**src/rtl/any1_pkg.sv**
```systemverilog
// Shared types and constants for the any1 instruction-align front end.
package any1_pkg;

  typedef logic [31:0] Address;
  typedef logic [31:0] Instruction;

  localparam Address      RSTIP        = 32'hFFFD_0000;
  localparam int unsigned IALIGN_WORDS = 16;

  typedef enum logic [1:0] {
    EMPTY,
    EMIT,
    DRAIN
  } sIAlignState;

  typedef struct packed {
    logic [5:0]   Stream;
    Address       ip;
    Address       pip;
    logic         predict_taken;
    logic [511:0] cacheline;
  } sInstAlignIn;

  typedef struct packed {
    logic [5:0]  Stream;
    Address      ip;
    Address      pip;
    logic        predict_taken;
    Instruction  ir;
  } sInstAlignOut;

  typedef struct packed {
    Address redirect_ip;
  } sRedirect;

  function automatic Address next_line_adr(input logic [25:0] base);
    return {base + 26'd1, 6'd0};
  endfunction

endpackage

```
**src/rtl/any1_insn_extract.sv**
```systemverilog
// Combinational selection of one 32-bit word from a 512-bit cache line.
module any1_insn_extract
  import any1_pkg::*;
(
  input  logic [511:0] cacheline,
  input  logic [3:0]   word,
  output Instruction   ir
);

  always_comb begin
    ir = cacheline[{word, 5'd0} +: 32];
  end

endmodule

```
**src/rtl/any1_ialign_queue.sv**
```systemverilog
// Instruction-align queue: buffers I-cache lines and issues one aligned word per handshake.
// Define ANY1_IALIGN_PREFETCH_EN for a second line buffer and zero-bubble line crossing.
module any1_ialign_queue
  import any1_pkg::*;
(
  input  logic         clk_i,
  input  logic         rst_ni,
  input  logic         line_v_i,
  output logic         line_rdy_o,
  input  sInstAlignIn  line_i,
  output logic         ins_v_o,
  input  logic         ins_rdy_i,
  output sInstAlignOut ins_o,
  input  logic         flush_i,
  input  sRedirect     rdx_i,
  output logic         fetch_req_o,
  output Address       fetch_adr_o,
  output logic [5:0]   stream_o
);

`ifdef ANY1_IALIGN_PREFETCH_EN
  localparam bit         PREFETCH = 1'b1;
  localparam logic [1:0] LINE_CAP = 2'd2;
`else
  localparam bit         PREFETCH = 1'b0;
  localparam logic [1:0] LINE_CAP = 2'd1;
`endif

  localparam logic [3:0] LAST_WORD = 4'(IALIGN_WORDS - 1);

  sIAlignState  state_q, state_d;
  logic         started_q;
  logic [511:0] a_line_q;
  logic         b_v_q;
  logic [511:0] b_line_q;
  logic [25:0]  b_base_q;
  logic [3:0]   b_idx_q;
  logic         b_pt_q;
  logic         start_pend_q;
  logic [3:0]   start_idx_q;

  logic         busy, hs, last_hs, take_in;
  logic [3:0]   in_idx;
  logic         load, activate, pop_b, to_slot_b;
  logic         nxt_v, nxt_b_v;
  logic [3:0]   nxt_idx;
  logic [511:0] sel_line;
  logic [25:0]  sel_base;
  logic [3:0]   sel_idx;
  logic         sel_pt;
  Instruction   sel_ir;
  Address       sel_ip;
  logic         unused_bits;

  assign unused_bits = ^{line_i.pip, line_i.ip[1:0], rdx_i.redirect_ip[1:0]};

  any1_insn_extract u_extract (
    .cacheline (sel_line),
    .word      (sel_idx),
    .ir        (sel_ir)
  );

  // The output register holds the presented word; a_line_q backs the rest of its line,
  // slot b holds a queued line which is promoted straight into the output on word 15.
  always_comb begin
    busy      = (state_q != EMPTY);
    hs        = busy && ins_rdy_i;
    last_hs   = hs && (ins_o.ip[5:2] == LAST_WORD);
    take_in   = line_v_i && line_rdy_o && (line_i.Stream == stream_o) && !flush_i;
    in_idx    = start_pend_q ? start_idx_q : line_i.ip[5:2];

    sel_line  = a_line_q;
    sel_base  = ins_o.ip[31:6];
    sel_idx   = ins_o.ip[5:2] + 4'd1;
    sel_pt    = 1'b0;
    load      = 1'b0;
    activate  = 1'b0;
    pop_b     = 1'b0;
    to_slot_b = 1'b0;
    nxt_v     = busy;

    if (hs && !last_hs) begin
      load = 1'b1;
    end else if (!busy || last_hs) begin
      if (b_v_q) begin
        sel_line  = b_line_q;
        sel_base  = b_base_q;
        sel_idx   = b_idx_q;
        sel_pt    = b_pt_q;
        load      = 1'b1;
        activate  = 1'b1;
        pop_b     = 1'b1;
        to_slot_b = take_in;
      end else if (take_in) begin
        sel_line  = line_i.cacheline;
        sel_base  = line_i.ip[31:6];
        sel_idx   = in_idx;
        sel_pt    = line_i.predict_taken;
        load      = 1'b1;
        activate  = 1'b1;
      end
      nxt_v = load;
    end else begin
      to_slot_b = take_in;
    end

    sel_ip  = {sel_base, sel_idx, 2'b00};
    nxt_b_v = (b_v_q && !pop_b) || to_slot_b;
    nxt_idx = load ? sel_idx : ins_o.ip[5:2];

    if (!nxt_v)
      state_d = EMPTY;
    else if ((nxt_idx == LAST_WORD) && !nxt_b_v)
      state_d = DRAIN;
    else
      state_d = EMIT;
  end

  always_ff @(posedge clk_i or negedge rst_ni) begin
    if (!rst_ni) begin
      state_q      <= EMPTY;
      started_q    <= 1'b0;
      a_line_q     <= '0;
      b_v_q        <= 1'b0;
      b_line_q     <= '0;
      b_base_q     <= '0;
      b_idx_q      <= '0;
      b_pt_q       <= 1'b0;
      start_pend_q <= 1'b0;
      start_idx_q  <= '0;
      ins_v_o      <= 1'b0;
      ins_o        <= '0;
      line_rdy_o   <= 1'b0;
      fetch_req_o  <= 1'b0;
      fetch_adr_o  <= RSTIP;
      stream_o     <= '0;
    end else begin
      fetch_req_o <= 1'b0;
      if (!started_q) begin
        started_q   <= 1'b1;
        fetch_req_o <= 1'b1;
        fetch_adr_o <= RSTIP;
        line_rdy_o  <= 1'b1;
      end else if (flush_i) begin
        state_q      <= EMPTY;
        ins_v_o      <= 1'b0;
        ins_o        <= '0;
        b_v_q        <= 1'b0;
        stream_o     <= stream_o + 6'd1;
        start_pend_q <= 1'b1;
        start_idx_q  <= rdx_i.redirect_ip[5:2];
        fetch_req_o  <= 1'b1;
        fetch_adr_o  <= {rdx_i.redirect_ip[31:6], 6'd0};
        line_rdy_o   <= 1'b1;
      end else begin
        state_q <= state_d;
        ins_v_o <= nxt_v;
        b_v_q   <= nxt_b_v;
        if (load) begin
          ins_o.Stream        <= stream_o;
          ins_o.ip            <= sel_ip;
          ins_o.pip           <= sel_ip + 32'd4;
          ins_o.predict_taken <= sel_pt;
          ins_o.ir            <= sel_ir;
        end
        if (activate)
          a_line_q <= sel_line;
        if (to_slot_b) begin
          b_line_q <= line_i.cacheline;
          b_base_q <= line_i.ip[31:6];
          b_idx_q  <= in_idx;
          b_pt_q   <= line_i.predict_taken;
        end
        if (take_in)
          start_pend_q <= 1'b0;
        line_rdy_o <= (({1'b0, nxt_v} + {1'b0, nxt_b_v}) < LINE_CAP);
        if (PREFETCH && activate) begin
          fetch_req_o <= 1'b1;
          fetch_adr_o <= next_line_adr(sel_base);
        end else if (!PREFETCH && last_hs) begin
          fetch_req_o <= 1'b1;
          fetch_adr_o <= next_line_adr(ins_o.ip[31:6]);
        end
      end
    end
  end

endmodule

```
**config.mk**
```make
export PLATFORM = asap7
export DESIGN_NAME = any1_ialign_queue
export DESIGN_NICKNAME = d
export VERILOG_FILES = /design/src/rtl/any1_pkg.sv /design/src/rtl/any1_insn_extract.sv /design/src/rtl/any1_ialign_queue.sv
export SDC_FILE = /design/constraint.sdc
export NUM_CORES = 2
export LEC_CHECK = 0
export BUFFER_PORTS_ARGS = -buffer_cell BUFx4_ASAP7_75t_R
export CAP_MARGIN = 20
export CELL_PAD_IN_SITES_DETAIL_PLACEMENT = 0
export CELL_PAD_IN_SITES_GLOBAL_PLACEMENT = 1
export CORE_UTILIZATION = 45
export CORNER = TC
export DETAILED_ROUTE_END_ITERATION = 7
export MAX_ROUTING_LAYER = M5
export PLACE_DENSITY_LB_ADDON = 0.1
export SLEW_MARGIN = 20
export SYNTH_ARGS = -nofsm -noshare
export SYNTH_HDL_FRONTEND = slang
export SYNTH_HIERARCHICAL = 1
export SYNTH_MINIMUM_KEEP_SIZE = 0
export SYNTH_SLANG_ARGS = --single-unit
export TNS_END_PERCENT = 100
```
**constraint.sdc**
```tcl
# times in ps, capacitances in fF
create_clock -name clk_i -period 845 [get_ports clk_i]
set_clock_uncertainty 20 [all_clocks]
set_input_delay 42.25 -clock clk_i [delete_from_list [all_inputs] [get_ports clk_i]]
set_output_delay 42.25 -clock clk_i [all_outputs]
set_load 1 [all_outputs]
```
== After elaboration in Yosys (flattened, before gate mapping) ==
Cells that the tools add are included.
Operators by class
  shift operators: 1
  bitwise logic cells: 1
  equal/unequal tests: 4
  divide/modulo/power cells: 0
  reductions and logical operators: 23
  $add $sub $neg: 5
  $lt $le $gt $ge: 1
  multipliers: 0
  multiplexer cells: 48
Operators with widths (number)
  512-bit 2-to-1 mux: 4
  512-bit by 10-bit variable part select with 32-bit output: 1
  103-bit 2-to-1 mux: 2
  26-bit 2-to-1 mux: 4
  32-bit 2-to-1 mux: 3
  32-bit by 3-bit adder with 32-bit output, second input constant: 1
  26-bit by 1-bit adder with 26-bit output, second input constant: 1
  1-bit 2-to-1 mux: 26
  4-bit 2-to-1 mux: 6
  4-bit == test, second input constant: 2
  1-bit logical AND: 8
  6-bit by 1-bit adder with 6-bit output, second input constant: 1
  6-bit == test: 1
  2-bit 2-to-1 mux: 3
  2-bit AND reduction: 3
  3-bit AND reduction: 2
  2-bit nonzero test: 3
  1-bit logical NOT: 5
  4-bit by 1-bit adder with 4-bit output, second input constant: 1
  3-bit by 2-bit inequality test with 1-bit output, second input constant: 1
  1-bit by 1-bit adder with 2-bit output: 1
  1-bit logical OR: 2
  2-bit by 1-bit < comparator with 1-bit output, second input constant: 1
  1-bit inverter: 1
Storage, ports and cells
  memories: 0
  bits in latches: 0
  RAM bits: 0
  register bits: 1208
  word-level logic and storage cells: 103
  input port bits: 620
  output and inout bits: 144
  bits in read-only memories: 0

== Depth between registers and ports, before layout ==
  depth in word-level cells: 14
  depth in mapped cells: 17
  gate-level depth less buffers: 12

== Hierarchy ==
The synthesis kept the hierarchy.
Modules (own cells, without submodules)
  any1_ialign_queue: cells an instance 6679, area each 949.581 um^2, sequential area each 454.138 um^2, instances 1
  any1_insn_extract: cells an instance 967, area each 89.536 um^2, sequential area each 0.000 um^2, instances 1

== Least setup slack after synthesis ==
Ideal clock, no wire load.
  path kind: register to register
  from: register stream_o[0]
  to: register ins_o[10] (netlist bit)
  arrival time: 547.1 ps
  buffers on the path: 5
  data required time: 804.6 ps
  period minus slack after synthesis: 587.5 ps
  cell stages (with the launch flop): 17
  slack: 257.5 ps
  library setup time: 20.4 ps
  cells stage by stage: DFFASRHQNx1 XOR2x2 AND5x1 AO21x1 BUFx2 NAND2x1 BUFx2 BUFx2 BUFx2 BUFx2 NAND2x1 OA21x2 NAND2x1 OA211x2 OA33x2 NAND2x2 AO22x1
On the way
  longest elaborated chain between the ends: 10
  elaborated cells on any way between the ends: 20
  classes of those cells: eq/ne: 1; shift: 1; mux: 14; reduce/logical: 4
Ends and longest elaborated chain
  start: declaration: RTL line any1_ialign_queue.sv:18  | output logic [5:0] stream_o
  start signal: assignment: RTL line any1_ialign_queue.sv:149  | stream_o <= stream_o + 6'd1;
  6-bit == test: RTL line any1_ialign_queue.sv:69  | take_in = line_v_i && line_rdy_o && (line_i.Stream == stream_o) && !flush_i;
  1-bit logical AND (2 in a row): RTL line any1_ialign_queue.sv:69
  512-bit 2-to-1 mux: RTL line any1_ialign_queue.sv:94  | end else if (take_in) begin
  512-bit 2-to-1 mux: RTL line any1_ialign_queue.sv:85  | if (b_v_q) begin
  512-bit 2-to-1 mux: RTL line any1_ialign_queue.sv:84  | end else if (!busy || last_hs) begin
  512-bit 2-to-1 mux: RTL line any1_ialign_queue.sv:82  | if (hs && !last_hs) begin
  via sel_line[458]: RTL line any1_ialign_queue.sv:47  | logic [511:0] sel_line;
  512-bit by 10-bit variable part select with 32-bit output: RTL line any1_insn_extract.sv:11  | ir = cacheline[{word, 5'd0} +: 32];
  via sel_ir[10]: RTL line any1_ialign_queue.sv:51  | Instruction sel_ir;
  103-bit 2-to-1 mux: RTL line any1_ialign_queue.sv:159  | if (load) begin
  103-bit 2-to-1 mux: RTL line any1_ialign_queue.sv:144  | end else if (flush_i) begin
  end: declaration: RTL line any1_ialign_queue.sv:13  | output sInstAlignOut ins_o,
The timed path passes the listed nets, and every way through them passes these cells. The select of a mux whose other input is x is not followed.
A chain may end at the register's enable or synchronous reset.

== Worst setup path after layout ==
  from: register stream_o[0]
  to: register ins_o[6] (netlist bit)
On the way
  longest elaborated chain between the ends: 10
  elaborated cells on any way between the ends: 20
  classes of those cells: eq/ne: 1; shift: 1; mux: 14; reduce/logical: 4
Ends and longest elaborated chain
  6-bit == test: RTL line any1_ialign_queue.sv:69
  1-bit logical AND (2 in a row): RTL line any1_ialign_queue.sv:69
  4-bit 2-to-1 mux: RTL line any1_ialign_queue.sv:94
  4-bit 2-to-1 mux: RTL line any1_ialign_queue.sv:85
  4-bit 2-to-1 mux: RTL line any1_ialign_queue.sv:84
  4-bit 2-to-1 mux: RTL line any1_ialign_queue.sv:82
  via sel_idx[0]: RTL line any1_ialign_queue.sv:49  | logic [3:0] sel_idx;
  512-bit by 10-bit variable part select with 32-bit output: RTL line any1_insn_extract.sv:11
  via sel_ir[6]: RTL line any1_ialign_queue.sv:51
  103-bit 2-to-1 mux: RTL line any1_ialign_queue.sv:159
  103-bit 2-to-1 mux: RTL line any1_ialign_queue.sv:144
The timed path passes the listed nets, and every way through them passes these cells. The select of a mux whose other input is x is not followed.

==> out/summary.log <==
qor: status.outcome finished, final reports clean
qor: clock_network.longest_clk_path_bufs 3
qor: routing.drt_pass1_iterations 5
qor: clock_network.htree_levels 3
qor: grt.gr-max-usage-layer M2
qor: routing.num_vias 88529
qor: grt.grt_max_degree 134
qor: setup_path.crit_path_start_kind flip-flop
qor: routing.route.m4.wl 4650 um
qor: floorplan.die_area 2510 sq um
qor: grt.grt-ovfl-total 0
qor: cells_and_area.fin_nets 11974
qor: synth.synth_ff_type DFFASRHQNx1_ASAP7_75t_R
qor: power_and_ir_drop.total_leakage_power 1.13 uW
qor: floorplan.initial_util 45.3%
qor: clock_network.numCtsBuffers 73
qor: setup_path.worstSetupEndpointType flip-flop
qor: sta.clock_period_minus_final_worst_setup_slack 763 ps
qor: synth.synthesis.area 1040 sq um
qor: clock_network.clock_latency 103 ps
qor: synth.synthDistinctLibCells 38
qor: grt.grt_first_pass_wirelength 46600 um
qor: setup_path.setup.worst_path.class reg -> reg
qor: routing.detail-route-antenna-nets 0
qor: clock_network.cts_tree done
qor: synth.ys_seq_elements 1198
qor: cells_and_area.layout-drive-gt1-share 41.3%
qor: sta.timing.fmax 1.31 GHz
qor: setup_path.reg2reg_to ins_o[6]
qor: clock_network.clock_tree.root_cell BUFx16f_ASAP7_75t_R
qor: sta.timing.final.max_slew_violations 0
qor: setup_path.worst_r2r_path_depth 14
qor: floorplan.die_w 50.1 um
qor: sta.setup_total_negative_slack 0 ps
qor: cells_and_area.area_growth_syn_to_layout 29.7%
qor: place.dp_worst_setup_slack 102 ps
qor: place.finalWeightedCongestion 0.660
qor: floorplan.die_y 50.1 um
qor: clock_network.numClockSinks 1198
qor: grt.globalRoutem2Util 36.3%
qor: cells_and_area.insertedDiodeCount 0
qor: synth.synth-async-reset-ratio 100%
qor: synth.ys_seq_area_share 43.7%
qor: place.dp_hpwl 22200 um
qor: floorplan.num_io_pins 764
qor: grt.grtUsagem3 29.0%
qor: power_and_ir_drop.vdd.ir_drop.worst 2.35 mV
qor: routing.residual_drc_count 0
qor: grt.globalRoutem4Util 5.70%
qor: setup_path.worst-r2r-setup-slack 82 ps
qor: worst_hold_path.hold_path_startpoint line_i[458]
qor: sta.tightest_slew 293 ps
qor: floorplan.std_cell_rows 177
qor: grt.number_of_global_route_vias_before_repair 76434
qor: setup_path.critPathRequiredTime 898 ps
qor: routing.detail_route.wl_per_cell 2.76 um
qor: sta.finalSetupViolCount 0
qor: clock_network.cts.clk_slew.worst_paths 16 ps
qor: power_and_ir_drop.power_density 2970 nW/um^2
qor: sta.postLayoutSetupSlackWorst 82.0 ps
qor: cells_and_area.commonest_non_fill_non_tap_cell_in_the_layout BUFx2_ASAP7_75t_R
qor: place.place.port_buffers 717
qor: routing.wire_length_on_m3 15400 um
qor: sta.slew_headroom 8.41%
qor: sta.final.period_utilization 90.3%
qor: synth.synth.avg_cell_area 0.136 sq um
qor: setup_path.crit-reg2reg-launch stream_o[0]
qor: sta.grt_setup_unrepaired no
qor: floorplan.floorplan.core_area 2290 sq um
qor: grt.grtUsageTotal 19.5%
qor: cells_and_area.final_cell_mix BUFx2_ASAP7_75t_R (2241), NAND2x1_ASAP7_75t_R (1209), TIEHIx1_ASAP7_75t_R (1199)
qor: synth.ys_warn_count 33
qor: worst_hold_path.min_path_cells 5
qor: routing.m2_length 11700 um
qor: setup_path.path_max_fanout 56
qor: job.drv.max_cap_violation_count 0
qor: worst_hold_path.min_path_type in -> reg
qor: routing.avgViaCountPerCell 7.47
qor: routing.routed_wl 32700 um
qor: routing.detail_route.iter0.violations 2038
qor: synth.syn-instance-count 7646
qor: setup_path.worst_ep_arrival_time 816 ps
qor: worst_hold_path.min_to b_line_q[458]
qor: sta.timing_hold_violations_final 0
stage by stage:
| stage | utilization [%] | cells | cell area (sq um) | hold slack [ps] | total power, uW |
|---|---|---|---|---|---|
| floorplan | - | 8853 | 1090 | -4.42 | 2030 |
| global placement | 49.8 | 9487 | 1140 | 37.5 | 2260 |
| detailed placement | 49.8 | 9487 | 1140 | 38.9 | 2260 |
| CTS | 57.6 | 11541 | 1320 | -40.2 | 3980 |
| global route | 58.7 | 11851 | 1350 | -1.35 | 4100 |
| finish | 58.7 | 11851 | 1350 | 4.39 | 4010 |
layer usage:
metal | share of wire [%] | up-vias
M7 | 0 | -
M6 | 0 | 0
M5 | 2.9 | 0
M4 | 14 | 610
M3 | 47 | 6116
M2 | 36 | 50018
M1 | - | 31785
final cells by class:
class	instances	area, sq um
clock buffer	112	36.6
clock inverter	17	1.90
fill	12045	946
inverter	463	20.4
multi-input combinational	5331	513
sequential	1198	454
tap	443	12.9
tie	1209	52.9
timing repair buffer	3078	256
cells by family after synthesis:
| family | after synthesis | synth area share, % |
|---|---|---|
| other | 2 | 0.00842 |
| and+or+nand+nor | 2553 | 21.8 |
| xor gates and xnor gates | 53 | 0.818 |
| buffers and inverters | 1115 | 6.97 |
| adders and majority gates | 1 | 0.0126 |
| AOI/OAI and AO/OA | 2724 | 26.7 |
| DFF | 1198 | 43.7 |
worst max-delay path, stage by stage, from the launching register on:
cell and delay, ps:
DFFASRHQNx1_ASAP7_75t_R 79, XOR2x2_ASAP7_75t_R 39, AND5x1_ASAP7_75t_R 35, AO21x1_ASAP7_75t_R 26
BUFx3_ASAP7_75t_R 36, NAND2x2_ASAP7_75t_R 23, BUFx6f_ASAP7_75t_R 37, AOI21x1_ASAP7_75t_R 30
INVx3_ASAP7_75t_R 60, INVx3_ASAP7_75t_R 89, BUFx3_ASAP7_75t_R 64, OA211x2_ASAP7_75t_R 63
OA33x2_ASAP7_75t_R 49, NAND2x2_ASAP7_75t_R 15, AO22x1_ASAP7_75t_R 23
worst max path at each step:
stage	start	to	cells past startpoint
detailed placement	stream_o[0]	ins_o[23]	14
global placement	stream_o[0]	ins_o[23]	14
global route	stream_o[0]	ins_o[9]	14
floorplan	stream_o[0]	ins_o[10]	16
CTS	stream_o[0]	ins_o[9]	14
finish	stream_o[0]	ins_o[6]	14
cell usage after synthesis (2+ instances only):
cell type / instances / area [sq um]
AND2x2_ASAP7_75t_R: 31 / 2.71
OR4x1_ASAP7_75t_R: 23 / 2.35
INVx1_ASAP7_75t_R: 463 / 20.3
BUFx2_ASAP7_75t_R: 621 / 45.3
OR3x1_ASAP7_75t_R: 87 / 7.61
NOR3x1_ASAP7_75t_R: 2 / 0.321
OA222x2_ASAP7_75t_R: 3 / 0.525
BUFx3_ASAP7_75t_R: 4 / 0.350
NAND2x2_ASAP7_75t_R: 32 / 4.67
NAND2x1_ASAP7_75t_R: 1210 / 106
AO32x1_ASAP7_75t_R: 11 / 1.28
AO221x1_ASAP7_75t_R: 7 / 1.02
AND3x1_ASAP7_75t_R: 68 / 5.95
DFFASRHQNx1_ASAP7_75t_R: 1198 / 454
OA22x2_ASAP7_75t_R: 6 / 0.875
OR2x2_ASAP7_75t_R: 23 / 2.01
BUFx12f_ASAP7_75t_R: 22 / 5.77
AOI221x1_ASAP7_75t_R: 3 / 0.612
AOI22x1_ASAP7_75t_R: 4 / 0.583
NOR2x1_ASAP7_75t_R: 1063 / 93.0
OA21x2_ASAP7_75t_R: 998 / 102
XOR2x2_ASAP7_75t_R: 15 / 2.41
AO22x1_ASAP7_75t_R: 118 / 15.5
OA211x2_ASAP7_75t_R: 288 / 33.6
AOI21x1_ASAP7_75t_R: 31 / 3.62
OA33x2_ASAP7_75t_R: 64 / 9.33
BUFx6f_ASAP7_75t_R: 5 / 0.729
OR5x1_ASAP7_75t_R: 12 / 1.40
AOI211x1_ASAP7_75t_R: 2 / 0.350
AO21x1_ASAP7_75t_R: 1104 / 96.6
XNOR2x2_ASAP7_75t_R: 38 / 6.09
OAI22x1_ASAP7_75t_R: 75 / 10.9
OAI21x1_ASAP7_75t_R: 10 / 1.17
state kept, by name, summed over array words and instances, names as in the netlist:
register,cells
a_line_q,512
b_base_q,26
b_idx_q,4
b_line_q,512
b_pt_q,1
b_v_q,1
fetch_adr_o,26
fetch_req_o,1
ins_o,99
ins_v_o,1
line_rdy_o,1
start_idx_q,4
start_pend_q,1
started_q,1
state_q,2
stream_o,6
what timing repair did:
action                                  in CTS  in global routing
endpoints found under the setup margin       0                  0
endpoints found under the hold margin     1345                293
setup buffers                                0                  0
hold buffers                              1925                298
report_power, final:
part           internal (uW)  switching [uW]  total [uW]  leakage [uW]
registers               1430            61.7        1490         0.225
logic                    469             425         895         0.845
clock network            970             649        1620        0.0604
Power figures use the tool's default switching activity.
